==> config.mk <==
export PLATFORM = asap7
export DESIGN_NAME = pc_sequencer
export DESIGN_NICKNAME = d
export VERILOG_FILES = /design/src/rtl/pc_sequencer_pkg.sv /design/src/rtl/pc_sequencer_return_stack.sv /design/src/rtl/pc_sequencer.sv
export SDC_FILE = /design/constraint.sdc
export NUM_CORES = 1
export LEC_CHECK = 0
export BUFFER_PORTS_ARGS = -buffer_cell BUFx2_ASAP7_75t_R
export CORE_MARGIN = 0.75
export CORE_UTILIZATION = 31
export CORNER = WC
export DETAILED_ROUTE_END_ITERATION = 10
export PLACE_DENSITY = 0.54
export SYNTH_ARGS = -nofsm -noshare
export SYNTH_HDL_FRONTEND = slang
export SYNTH_SLANG_ARGS = --single-unit
==> constraint.sdc <==
# times in ps, capacitances in fF
create_clock -name clk -period 900 [get_ports clk]
set_input_delay 135 -clock clk [delete_from_list [all_inputs] [get_ports clk]]
set_output_delay 135 -clock clk [all_outputs]
set_load 1 [all_outputs]
==> src/rtl/pc_sequencer_pkg.sv <==
// Shared CPU definitions: sequencer state encoding, default widths and reset PC,
// and the condition codes shared with the branch comparator.
package pc_sequencer_pkg;

  localparam int          ADDR_W_DEF   = 16;
  localparam logic [15:0] RESET_PC_DEF = 16'h0000;

  localparam logic [1:0] ST_RUN   = 2'd0;
  localparam logic [1:0] ST_FLUSH = 2'd1;
  localparam logic [1:0] ST_HALT  = 2'd2;

  // Comparator condition codes; bit 3 selects the negated variant.
  localparam logic [3:0] CC_GT  = 4'b0000;
  localparam logic [3:0] CC_LT  = 4'b0001;
  localparam logic [3:0] CC_EQ  = 4'b0010;
  localparam logic [3:0] CC_NE  = 4'b0011;
  localparam logic [3:0] CC_Z   = 4'b0100;
  localparam logic [3:0] CC_NGT = 4'b1000;
  localparam logic [3:0] CC_NLT = 4'b1001;
  localparam logic [3:0] CC_NEQ = 4'b1010;
  localparam logic [3:0] CC_NNE = 4'b1011;

endpackage

==> src/rtl/pc_sequencer_return_stack.sv <==
// Circular return-address LIFO; a push when full overwrites the oldest entry.
// Only built with PC_SEQUENCER_RETURN_STACK_EN defined.
`ifdef PC_SEQUENCER_RETURN_STACK_EN
module return_stack #(
  parameter int W     = 16,
  parameter int DEPTH = 4
) (
  input  logic         clk,
  input  logic         reset,
  input  logic         push,
  input  logic         pop,
  input  logic [W-1:0] push_data,
  output logic [W-1:0] top,
  output logic         full,
  output logic         empty,
  output logic         err
);
  localparam int PW = (DEPTH > 1) ? $clog2(DEPTH) : 1;
  localparam int CW = $clog2(DEPTH + 1);

  logic [W-1:0]  mem [DEPTH];
  logic [PW-1:0] wr_ptr;
  logic [PW-1:0] top_ptr;
  logic [CW-1:0] count;

  assign top_ptr = (wr_ptr == '0) ? PW'(DEPTH - 1) : wr_ptr - PW'(1);
  assign top     = mem[top_ptr];
  assign full    = (count == CW'(DEPTH));
  assign empty   = (count == '0);
  assign err     = (push && full) || (pop && empty);

  always_ff @(posedge clk) begin
    if (push) mem[wr_ptr] <= push_data;
  end

  always_ff @(posedge clk) begin
    if (reset) begin
      wr_ptr <= '0;
      count  <= '0;
    end else if (push) begin
      wr_ptr <= (wr_ptr == PW'(DEPTH - 1)) ? '0 : wr_ptr + PW'(1);
      if (!full) count <= count + CW'(1);
    end else if (pop && !empty) begin
      wr_ptr <= top_ptr;
      count  <= count - CW'(1);
    end
  end
endmodule
`endif

==> src/rtl/pc_sequencer.sv <==
// Program-counter sequencer: advances or redirects the fetch PC and flushes the
// single wrong-path fetch after a redirect. Optional return stack: PC_SEQUENCER_RETURN_STACK_EN.
module pc_sequencer
  import pc_sequencer_pkg::*;
#(
  parameter int                ADDR_W      = ADDR_W_DEF,
  parameter logic [ADDR_W-1:0] RESET_PC    = ADDR_W'(RESET_PC_DEF),
  parameter int                STACK_DEPTH = 4
) (
  input  logic              clk,
  input  logic              reset,
  input  logic              instr_ready,
  input  logic              stall,
  input  logic              is_branch,
  input  logic              jump,
  input  logic              is_jmp,
  input  logic [ADDR_W-1:0] target,
  input  logic              halt_req,
  input  logic              is_call,
  input  logic              is_ret,
  output logic [ADDR_W-1:0] pc,
  output logic              fetch_en,
  output logic              flush,
  output logic              halted,
  output logic              stack_err,
  output logic [1:0]        fsm_state
);
  // Handshake: an instruction is consumed only on a cycle where instr_ready=1,
  // stall=0 and the sequencer is in RUN; all other cycles leave it unconsumed.
  localparam logic [ADDR_W-1:0] ONE = ADDR_W'(1);

  logic [1:0]        state, state_n;
  logic [ADDR_W-1:0] pc_n, pc_inc;
  logic              err_n, accept, taken;

  assign fsm_state = state;
  assign accept    = instr_ready && !stall && (state == ST_RUN);
  assign taken     = is_jmp || (is_branch && jump);
  assign pc_inc    = pc + ONE;

`ifdef PC_SEQUENCER_RETURN_STACK_EN
  logic              do_push, do_pop, stk_full, stk_empty, stk_err;
  logic [ADDR_W-1:0] stk_top;
  logic              unused_stk;

  assign do_pop     = accept && !halt_req && is_ret;
  assign do_push    = accept && !halt_req && !is_ret && is_call;
  assign unused_stk = stk_full;

  return_stack #(.W(ADDR_W), .DEPTH(STACK_DEPTH)) u_stack (
    .clk       (clk),
    .reset     (reset),
    .push      (do_push),
    .pop       (do_pop),
    .push_data (pc_inc),
    .top       (stk_top),
    .full      (stk_full),
    .empty     (stk_empty),
    .err       (stk_err)
  );
`else
  logic unused_cfg;
  assign unused_cfg = ^{is_call, is_ret, STACK_DEPTH[0]};
`endif

  always_comb begin
    state_n = state;
    pc_n    = pc;
    err_n   = 1'b0;
    case (state)
      ST_RUN: begin
        if (accept) begin
          if (halt_req) begin
            state_n = ST_HALT;
          end
`ifdef PC_SEQUENCER_RETURN_STACK_EN
          else if (is_ret) begin
            err_n = stk_err;
            if (stk_empty) begin
              pc_n = pc_inc;
            end else begin
              pc_n    = stk_top;
              state_n = ST_FLUSH;
            end
          end else if (is_call) begin
            err_n   = stk_err;
            pc_n    = target;
            state_n = ST_FLUSH;
          end
`endif
          else if (taken) begin
            pc_n    = target;
            state_n = ST_FLUSH;
          end else begin
            pc_n = pc_inc;
          end
        end
      end
      ST_FLUSH: begin
        if (!stall) state_n = ST_RUN;
      end
      default: state_n = state;
    endcase
  end

  // Outputs are registered copies of the next state so they line up with pc.
  always_ff @(posedge clk) begin
    if (reset) begin
      state     <= ST_RUN;
      pc        <= RESET_PC;
      fetch_en  <= 1'b0;
      flush     <= 1'b0;
      halted    <= 1'b0;
      stack_err <= 1'b0;
    end else begin
      state     <= state_n;
      pc        <= pc_n;
      fetch_en  <= (state_n != ST_HALT);
      flush     <= (state_n == ST_FLUSH);
      halted    <= (state_n == ST_HALT);
      stack_err <= err_n;
    end
  end

endmodule
==> flow_summary_export.csv, run 1 <==
group,metric,value,unit
run_status,outcome,"completed",
flow_run,cap_violations,0,
detailed_routing,detail-route-antenna-nets,0,
finish,design_area,23.2,um^2
synthesis,yosys.area_share.simple,0.289,
synthesis,synth-xor-area-share,0,
detailed_routing,routed_wl,418,um
detailed_routing,drtPass1Iterations,4,
synthesis,ys_ff_latch,21,
synthesis,yosysWarningCount,1,
finish,final_layout_size_suffix_gt1_frac,0.338,
synthesis,ys.flop_type,"DFFHQNx1",
synthesis,ys_types,24,
synthesis,synthAdderAreaFrac,0,
cts,clock_latency,70,ps
synthesis,syn_avg_cell_area,0.112,um^2
hold_path,holdPathStages,2,
hold_path,hp-class,"in -> reg",
synthesis,synth_largest_area_cell,"DFFHQNx1",
detailed_routing,drtIter0Drc,44,
cts,hold_buffers,0,
grt,grt_max_degree,24,
timing,finalSetupTns,0,ps
synthesis,ys_seq_area_frac,0.322,
cts,cts-root-buf,"BUFx2",
die,die_y,9.33,um
synthesis,synthTopCellsByArea,"DFFHQNx1 (32%), AO21x1 (9.7%), INVx1 (6.0%)",
synthesis,async_reset_ff_frac,0,
timing,worstMarginPinSlew,265,ps
grt,grt_pass1_vias,1495,
placed_design,gp_congestion,0.533,
finish,post-route-util,0.395,
cts,clk_path_buf_depth,2,
grt,grt_overflow,0,
setup_path,ff2ff_path_depth,5,
synthesis,synth_compound_area_frac,0.273,
cts,cts-buffers-inserted,3,
die,dieWidth,9.33,um
synthesis,yosysMostFrequentCell,"INVx1",
cts,cts_tree,"built",
placed_design,buffer_ports.inserted,44,
placed_design,place_inst,256,
timing,drv_slew,0,
timing,max_slew_margin,0.172,
timing,finalSetupViolations,0,
die,initial_core_util,0.323,
synthesis,synth_nets,195,
timing,period_minus_slack,468,ps
synthesis,postSynthCellCount,169,
power_and_ir_drop,p_leak,281,nW
detailed_routing,drc,0,
timing,fin_crit_sh,0.520,
finish,area_growth,22.0,%
setup_path,cp_slowest_stage_delay,114,ps
timing,finClkSkew,5.96,ps
finish,final_cells,260,
power_and_ir_drop,powerDensity,1830,mW/mm^2
timing,hold_violations,0,
die,fp.dieArea,87.1,um^2
setup_path,path_class,"reg -> reg",
setup_path,setup.worst_path.start_class,"flop",
detailed_routing,post_drt_wl_per_cell,1.61,um
placed_design,dpl_cell_area,22.9,um^2
placed_design,hpwl,293,um
timing,max_freq,2140,MHz
timing,rsz0062_at_grt,"no",
synthesis,synth_comb_area_leader,"simple AND/OR/NAND/NOR gates",
setup_path,critPathCaptureType,"flop",
setup_path,crit_path_frequent_cell,"OR4x1",
setup_path,crit_fanout,6,
setup_path,required,950,ps
setup_path,arrival,518,ps
finish,num-fill-cells,336,
grt,grt_pass1_wl,670,um
die,design.core.area,58.8,um^2
cts,clkTransAtPathRegs,57,ps
die,rows,28,
synthesis,synth_top_area_share,0.322,
cts,cts_resized,0,
finish,fin_nets,231,
die,io_pins,48,
cts,cts_setup_buffers,0,
timing,holdWs,94.5,ps
synthesis,syn-cell-area,19.0,um^2
power_and_ir_drop,ir_drop,0.000494,V
detailed_routing,viasPerCell,6.14,
detailed_routing,vias,1596,
cts,htree_levels,1,
grt,grtUsageTotal,0.0593,
setup_path,crit_path_top_delay_cell,"DFFHQNx1",
cts,cts_sinks,21,
synthesis,ys_top_cells_by_count,"INVx1 (26), AO21x1 (21), DFFHQNx1 (21)",
setup_path,path_cells,"OR4x1 > OR4x1 > OR3x1 > NAND3x1 > AND4x2",
finish,diodes,0,
==> routing by layer <==
layer  GRT usage  vias up  wire length [um]
M1             -      654                 -
M3         0.112       92               188
M6             0        0                 0
M7             0        -                 0
M5        0.0246        0                19
M4        0.0131       28                25
M2         0.138      822               184
==> critical path: cells and delay by family, from the launching register on <==
family | cells | cell delay (ps)
and+or+nand+nor | 5 | 332
DFF | 1 | 114
==> cells in the final DEF (no fill, tap or decap), drive strengths merged <==
cell	instances
OA211	1
OR2	3
BUF	49
INV	26
AO21	21
AO32	4
OR3	9
AOI21	9
AND5	2
NOR2	7
AO22	5
OAI21	3
AND4	3
AND3	9
DFFHQN	21
NOR3	2
OR5	1
TIELO	1
NAND3	1
AND2	8
OA21	7
OR4	10
NAND2	2
==> worst paths after layout <==
kind                       startpoint                  end  slack [ps]
setup / recovery   pc[0]$_SDFFE_PP0P_  pc[14]$_SDFFE_PP0P_         432
hold / removal                  reset  pc[12]$_SDFFE_PP0P_          94
setup reg to reg   pc[0]$_SDFFE_PP0P_  pc[14]$_SDFFE_PP0P_         432
hold reg to reg   pc[14]$_SDFFE_PP0P_  pc[14]$_SDFFE_PP0P_         109
==> layout make-up <==
| class | instances | area (um^2) | share of cell area |
|---|---|---|---|
| Clock buffer | 4 | 0.292 | 0.0126 |
| Inverter | 26 | 1.14 | 0.0490 |
| Multi-Input combinational cell | 107 | 10.7 | 0.461 |
| Sequential cell | 21 | 6.12 | 0.264 |
| Tap cell | 56 | 1.63 | 0.0704 |
| Tie cell | 1 | 0.0437 | 0.00189 |
| Timing Repair Buffer | 45 | 3.28 | 0.141 |
==> through the flow <==
stage / worst slack [ps] / power, mW
2_1_floorplan: 474 / 0.0305
3_3_place_gp: 402 / 0.0332
3_5_place_dp: 404 / 0.0332
4_1_cts: 435 / 0.0427
5_1_grt: 419 / 0.0440
6_report: 432 / 0.0425
==> where the power goes <==
part	internal, mW	total, mW	switching (mW)
clock network	0.00353	0.0102	0.00671
logic	0.00416	0.00867	0.00429
registers	0.0227	0.0236	0.000773
total	0.0304	0.0425	0.0118
==> registers in the layout, summed over array words and instances, names as in the netlist <==
| signal | count |
|---|---|
| fetch_en | 1 |
| flush | 1 |
| fsm_state | 2 |
| halted | 1 |
| pc | 16 |
==> cells by family after synthesis <==
logic type	Yosys count
flops	21
other cells	1
buf+inv	40
compound gates	50
simple gates	57
Note: power is estimated with default switching activity, not from simulation.
==> inputs of run 2 (changes only) <==
- PLACE_DENSITY: 0.54 -> 0.56
- clock period: 900 -> 420 ps (I/O delays scaled with it)
==> run 2 against run 1 <==
  * Utilization grew 2.9 points
  * Via count up 3.4%
  * Sequential share of layout area is 1.8 points lower
  * Power grew 120%
  * Maximum frequency up 15%
  * Count of clock-buffer cells in the layout is the same
  * Critical path type unchanged
==> flow_summary_export.csv, run 2 (same netlist as run 1, synthesis figures left out) <==
group,metric,value,unit
finish,final_layout_size_suffix_gt1_frac,0.400,
timing,rsz0062_at_grt,"no",
flow_run,cap_violations,0,
power_and_ir_drop,p_int,66.5,uW
placed_design,hpwl,329,um
cts,htree_levels,1,
timing,max_slew_margin,0.631,
detailed_routing,post_drt_wl_per_cell,1.51,um
setup_path,path_buf_inv,1,
power_and_ir_drop,switching_share,0.278,
finish,diodes,0,
hold_path,hp-class,"in -> reg",
timing,hold_violations,0,
run_status,outcome,"completed",
setup_path,cp_slowest_stage_delay,95,ps
setup_path,required,491,ps
grt,grt_max_degree,24,
die,dieWidth,9.33,um
setup_path,path_class,"reg -> reg",
finish,largest_reg_flops,16,
setup_path,critical-path-top-delay-family,"simple AND/OR/NAND/NOR gates",
timing,finClkSkew,6.71,ps
cts,cts-root-buf,"BUFx2",
timing,finalSetupViolations,0,
cts,clkTransAtPathRegs,58,ps
die,die_y,9.33,um
detailed_routing,viasPerCell,5.88,
cts,cts_tree,"built",
placed_design,buffer_ports.inserted,44,
die,rows,28,
timing,worstMarginPinSlew,118,ps
power_and_ir_drop,power_frac_seq,0.541,
setup_path,path_cells,"OR3x1 > OR4x1 > BUFx2 > OR4x1 > AND3x1 > OR3x1",
detailed_routing,routed_wl,424,um
die,fp.dieArea,87.1,um^2
setup_path,cp.depth,6,
detailed_routing,vias,1651,
setup_path,crit_path_top_delay_cell,"DFFHQNx1",
setup_path,setup.worst_path.start_class,"flop",
placed_design,place_ws,16.5,ps
setup_path,crit_fanout,4,
timing,timing.final.ws_setup,13.2,ps
finish,final_cell_mix,"BUFx2 (65), INVx1 (26), AO21x1 (21), DFFHQNx1 (21), OR4x1 (10)",
finish,fin_nets,252,
timing,max_freq,2460,MHz
hold_path,holdPathStages,4,
timing,drv_slew,0,
detailed_routing,drc,0,
power_and_ir_drop,p_comb_frac,0.221,
timing,period_minus_slack,407,ps
placed_design,dpl_cell_area,24.5,um^2
die,io_pins,48,
placed_design,gp_congestion,0.550,
placed_design,place_inst,275,
die,initial_core_util,0.323,
finish,top_register,"pc",
grt,grt_pass1_wl,684,um
grt,grt_pass1_vias,1611,
cts,cts_sinks,21,
finish,area_growth,31.1,%
grt,grt_overflow,0,
setup_path,arrival,478,ps
power_and_ir_drop,powerDensity,3710,mW/mm^2
finish,design_area,24.9,um^2
cts,cts-buffers-inserted,3,
power_and_ir_drop,p_leak,317,nW
power_and_ir_drop,ir_drop,0.00107,V
setup_path,critPathCaptureType,"flop",
finish,final_cells,281,
cts,clock_latency,70,ps
cts,clk_path_buf_depth,2,
die,design.core.area,58.8,um^2
power_and_ir_drop,p_clk_frac,0.239,
power_and_ir_drop,switchingPower,25.7,uW
detailed_routing,detail-route-antenna-nets,0,
setup_path,ff2ff_path_depth,6,
finish,layout_commonest_cell,"BUFx2",
detailed_routing,drtPass1Iterations,3,
timing,fin_crit_sh,0.969,
grt,grtUsageTotal,0.0606,
cts,hold_buffers,0,
detailed_routing,drtIter0Drc,26,
-- run 2: per-stage QoR --
| step | util | power [mW] | TNS (ps) | hold slack (ps) |
|---|---|---|---|---|
| floorplan | - | 0.0651 | -6.12 | 96.0 |
| global placement | 0.416 | 0.0725 | 0 | 108 |
| detailed placement | 0.416 | 0.0725 | 0 | 108 |
| CTS | 0.421 | 0.0932 | 0 | 37.3 |
| global route | 0.424 | 0.0957 | 0 | 35.0 |
| finish | 0.424 | 0.0924 | 0 | 38.3 |
-- run 2: power groups by stage --
stage / sequential, mW / clock, mW / combinational [mW]
floorplan: 0.0520 / 0 / 0.0131
global placement: 0.0520 / 0 / 0.0205
detailed placement: 0.0520 / 0 / 0.0205
CTS: 0.0500 / 0.0226 / 0.0206
global route: 0.0502 / 0.0239 / 0.0217
finish: 0.0500 / 0.0221 / 0.0204
-- run 2: worst paths after layout --
path | startpoint | end | slack (ps)
max | pc[7]$_SDFFE_PP0P_ | pc[15]$_SDFFE_PP0P_ | 13
min | target[12] | pc[12]$_SDFFE_PP0P_ | 38
max reg2reg | pc[7]$_SDFFE_PP0P_ | pc[15]$_SDFFE_PP0P_ | 13
min reg2reg | pc[14]$_SDFFE_PP0P_ | pc[14]$_SDFFE_PP0P_ | 107
-- run 2: what timing repair did --
| item | in CTS | in global routing |
|---|---|---|
| gates resized for setup | 0 | 1 |
| endpoints found under the setup margin | 0 | 2 |
| setup buffers | 0 | 2 |
-- run 2: worst register-to-register path, stage by stage, from the launching register on --
cell,delay (ps)
DFFHQNx1,95
OR3x1,59
OR4x1,77
BUFx2,39
OR4x1,66
AND3x1,30
OR3x1,41
-- run 2: cell type report --
type | count | area, um^2
inverter | 26 | 1.14
tap | 56 | 1.63
timing repair buffer | 66 | 5.00
clock buffer | 4 | 0.292
fill | 345 | 33.9
multi-input combinational | 107 | 10.7
tie | 1 | 0.0437
sequential | 21 | 6.12
-- run 2: per-layer routing --
metal | vias to the layer above | wire length (um) | global-route usage
M1 | 696 | - | -
M2 | 849 | 179 | 0.133
M6 | 0 | 0 | 0
M7 | - | 0 | 0
M4 | 29 | 27 | 0.0155
M3 | 77 | 196 | 0.120
M5 | 0 | 20 | 0.0260
==> inputs of run 3 (changes only) <==
- CORE_UTILIZATION: 31 -> 40
- PLACE_DENSITY: 0.56 -> 0.68
- REMOVE_ABC_BUFFERS: unset -> 1
==> run 3 against run 2 <==
  * Clock skew fell by 0.77 ps
  * Die area decreased by 19%
  * Clock power down 5%
  * Combinational power is essentially flat
  * Maximum frequency shrank 0.59%
  * Critical path depth is the same
  * Final cell count down 2.1%
  * Via count up 1.9%
  * Design area is 0.82% lower
  * Sequential power barely moved
  * Worst hold slack better by 2.8 ps
  * First-iteration DRC count fell by 31%
  * Largest power group unchanged
  * Highest routed layer unchanged
==> flow_summary_export.csv, run 3 (same netlist as run 1, synthesis figures left out) <==
group,metric,value,unit
cts,cts-buffers-inserted,3,
finish,final_cell_mix,"BUFx2 (67), INVx1 (26), AO21x1 (21), DFFHQNx1 (21), OR4x1 (10)",
hold_path,hp-start,"target[12]",
finish,fin_nets,252,
timing,max_freq,2440,MHz
timing,fin_crit_sh,0.974,
setup_path,crit_path_frequent_cell,"OR4x1",
setup_path,required,471,ps
setup_path,critPathCaptureType,"flop",
finish,largest_reg_flops,16,
setup_path,cp_slowest_stage_delay,89,ps
setup_path,path_cells,"OR4x1 > OR4x1 > BUFx2 > OAI21x1 > AND5x1 > OR2x2",
cts,clock_latency,68,ps
setup_path,arrival,460,ps
power_and_ir_drop,p_leak,316,nW
run_status,outcome,"completed",
setup_path,setup.worst_path.start_class,"flop",
power_and_ir_drop,powerDensity,3690,mW/mm^2
setup_path,ff2ff_path_depth,6,
placed_design,place_ws,15.9,ps
cts,hold_buffers,0,
timing,timing.final.ws_setup,10.7,ps
power_and_ir_drop,ir_drop,0.00101,V
finish,area_growth,30.0,%
setup_path,path_class,"reg -> reg",
detailed_routing,drtIter0Drc,18,
die,fp.dieArea,70.5,um^2
detailed_routing,detail-route-antenna-nets,0,
flow_run,cap_violations,0,
hold_path,hold_end,"pc[12]$_SDFFE_PP0P_",
grt,grtUsageTotal,0.0716,
cts,clk_path_buf_depth,2,
timing,max_slew_margin,0.382,
cts,cts_tree,"built",
die,io_pins,48,
setup_path,crit_fanout,6,
placed_design,buffer_ports.inserted,44,
timing,finalSetupViolations,0,
timing,finClkSkew,5.94,ps
cts,cts-root-buf,"BUFx2",
cts,cts_sinks,21,
timing,period_minus_slack,409,ps
timing,drv_slew,0,
setup_path,r2r_slack,11,ps
power_and_ir_drop,total_power,91.2,uW
grt,grt_overflow,0,
grt,grt_pass1_wl,638,um
die,initial_core_util,0.411,
grt,grt_max_degree,24,
power_and_ir_drop,switchingPower,24.4,uW
finish,layout_commonest_cell,"BUFx2",
finish,diodes,0,
timing,hold_violations,0,
detailed_routing,drtPass1Iterations,2,
cts,cts_resized,0,
placed_design,gp_congestion,0.514,
die,dieWidth,8.39,um
setup_path,reg2reg_from,"pc[2]$_SDFFE_PP0P_",
power_and_ir_drop,p_comb_frac,0.223,
detailed_routing,viasPerCell,6.12,
finish,final_layout_size_suffix_gt1_frac,0.400,
hold_path,hp-class,"in -> reg",
hold_path,holdPathStages,4,
die,rows,25,
die,design.core.area,46.3,um^2
power_and_ir_drop,switching_share,0.268,
power_and_ir_drop,p_clk_frac,0.230,
cts,clkTransAtPathRegs,54,ps
placed_design,hpwl,296,um
grt,grt_pass1_vias,1645,
setup_path,crit_path_top_delay_cell,"DFFHQNx1",
power_and_ir_drop,p_int,66.5,uW
finish,top_register,"pc",
power_and_ir_drop,power_frac_seq,0.548,
detailed_routing,post_drt_wl_per_cell,1.42,um
timing,worstMarginPinSlew,198,ps
detailed_routing,vias,1683,
detailed_routing,routed_wl,390,um
detailed_routing,drc,0,
die,die_y,8.39,um
finish,num-fill-cells,274,
setup_path,r2r-end,"pc[13]$_SDFFE_PP0P_",
finish,post-route-util,0.534,
cts,htree_levels,1,
-- run 3: power groups by stage --
stage	Sequential (mW)	Clock, mW	Combinational, mW
global placement	0.0520	0	0.0203
finish	0.0500	0.0209	0.0203
CTS	0.0500	0.0213	0.0204
global route	0.0501	0.0227	0.0216
detailed placement	0.0520	0	0.0203
floorplan	0.0522	0	0.0112
-- run 3: metrics by stage --
step | hold slack (ps) | area [um^2] | setup TNS (ps) | cells
finish | 41.1 | 24.7 | 0 | 275
global route | 39.8 | 24.7 | -0.981 | 275
CTS | 40.4 | 24.5 | 0 | 272
detailed placement | 108 | 24.2 | 0 | 268
global placement | 109 | 24.2 | 0 | 268
floorplan | 54.3 | 18.0 | -9.59 | 155
-- run 3: routing by layer --
metal	up-vias	global-route usage	wire length [um]
M7	-	0	0
M6	0	0	0
M5	0	0.0347	25
M4	35	0.0174	26
M3	90	0.148	187
M2	862	0.147	150
M1	696	-	-
-- run 3: how the worst max path moves through the flow --
stage | start | end | cells after the start
5_1_grt | pc[2]$_SDFFE_PP0P_ | pc[13]$_SDFFE_PP0P_ | 6
3_3_place_gp | pc[3]$_SDFFE_PP0P_ | pc[14]$_SDFFE_PP0P_ | 5
4_1_cts | pc[3]$_SDFFE_PP0P_ | pc[14]$_SDFFE_PP0P_ | 5
6_report | pc[2]$_SDFFE_PP0P_ | pc[13]$_SDFFE_PP0P_ | 6
3_5_place_dp | pc[3]$_SDFFE_PP0P_ | pc[14]$_SDFFE_PP0P_ | 5
2_1_floorplan | pc[0]$_SDFFE_PP0P_ | pc[14]$_SDFFE_PP0P_ | 5
-- run 3: critical path: cells and delay by family, from the launching register on --
kind	cells	cell delay [ps]
AO/OA/AOI/OAI	1	16
AND/OR/NAND/NOR	4	243
buffers and inverters	1	42
flip-flops	1	89
-- run 3: timing repair --
action,in CTS,in global routing
setup buffers,0,3
setup endpoints to repair,0,1
endpoints found under the hold margin,0,0
-- run 3: layout make-up --
class / instances / area, um^2 / area share
inverters: 26 / 1.14 / 0.0460
multi-input cells: 107 / 10.7 / 0.432
flip-flops and latches: 21 / 6.12 / 0.248
repair buffers: 66 / 4.97 / 0.201
clock buffers: 4 / 0.292 / 0.0118
well taps: 50 / 1.46 / 0.0590
tie cells: 1 / 0.0437 / 0.00177
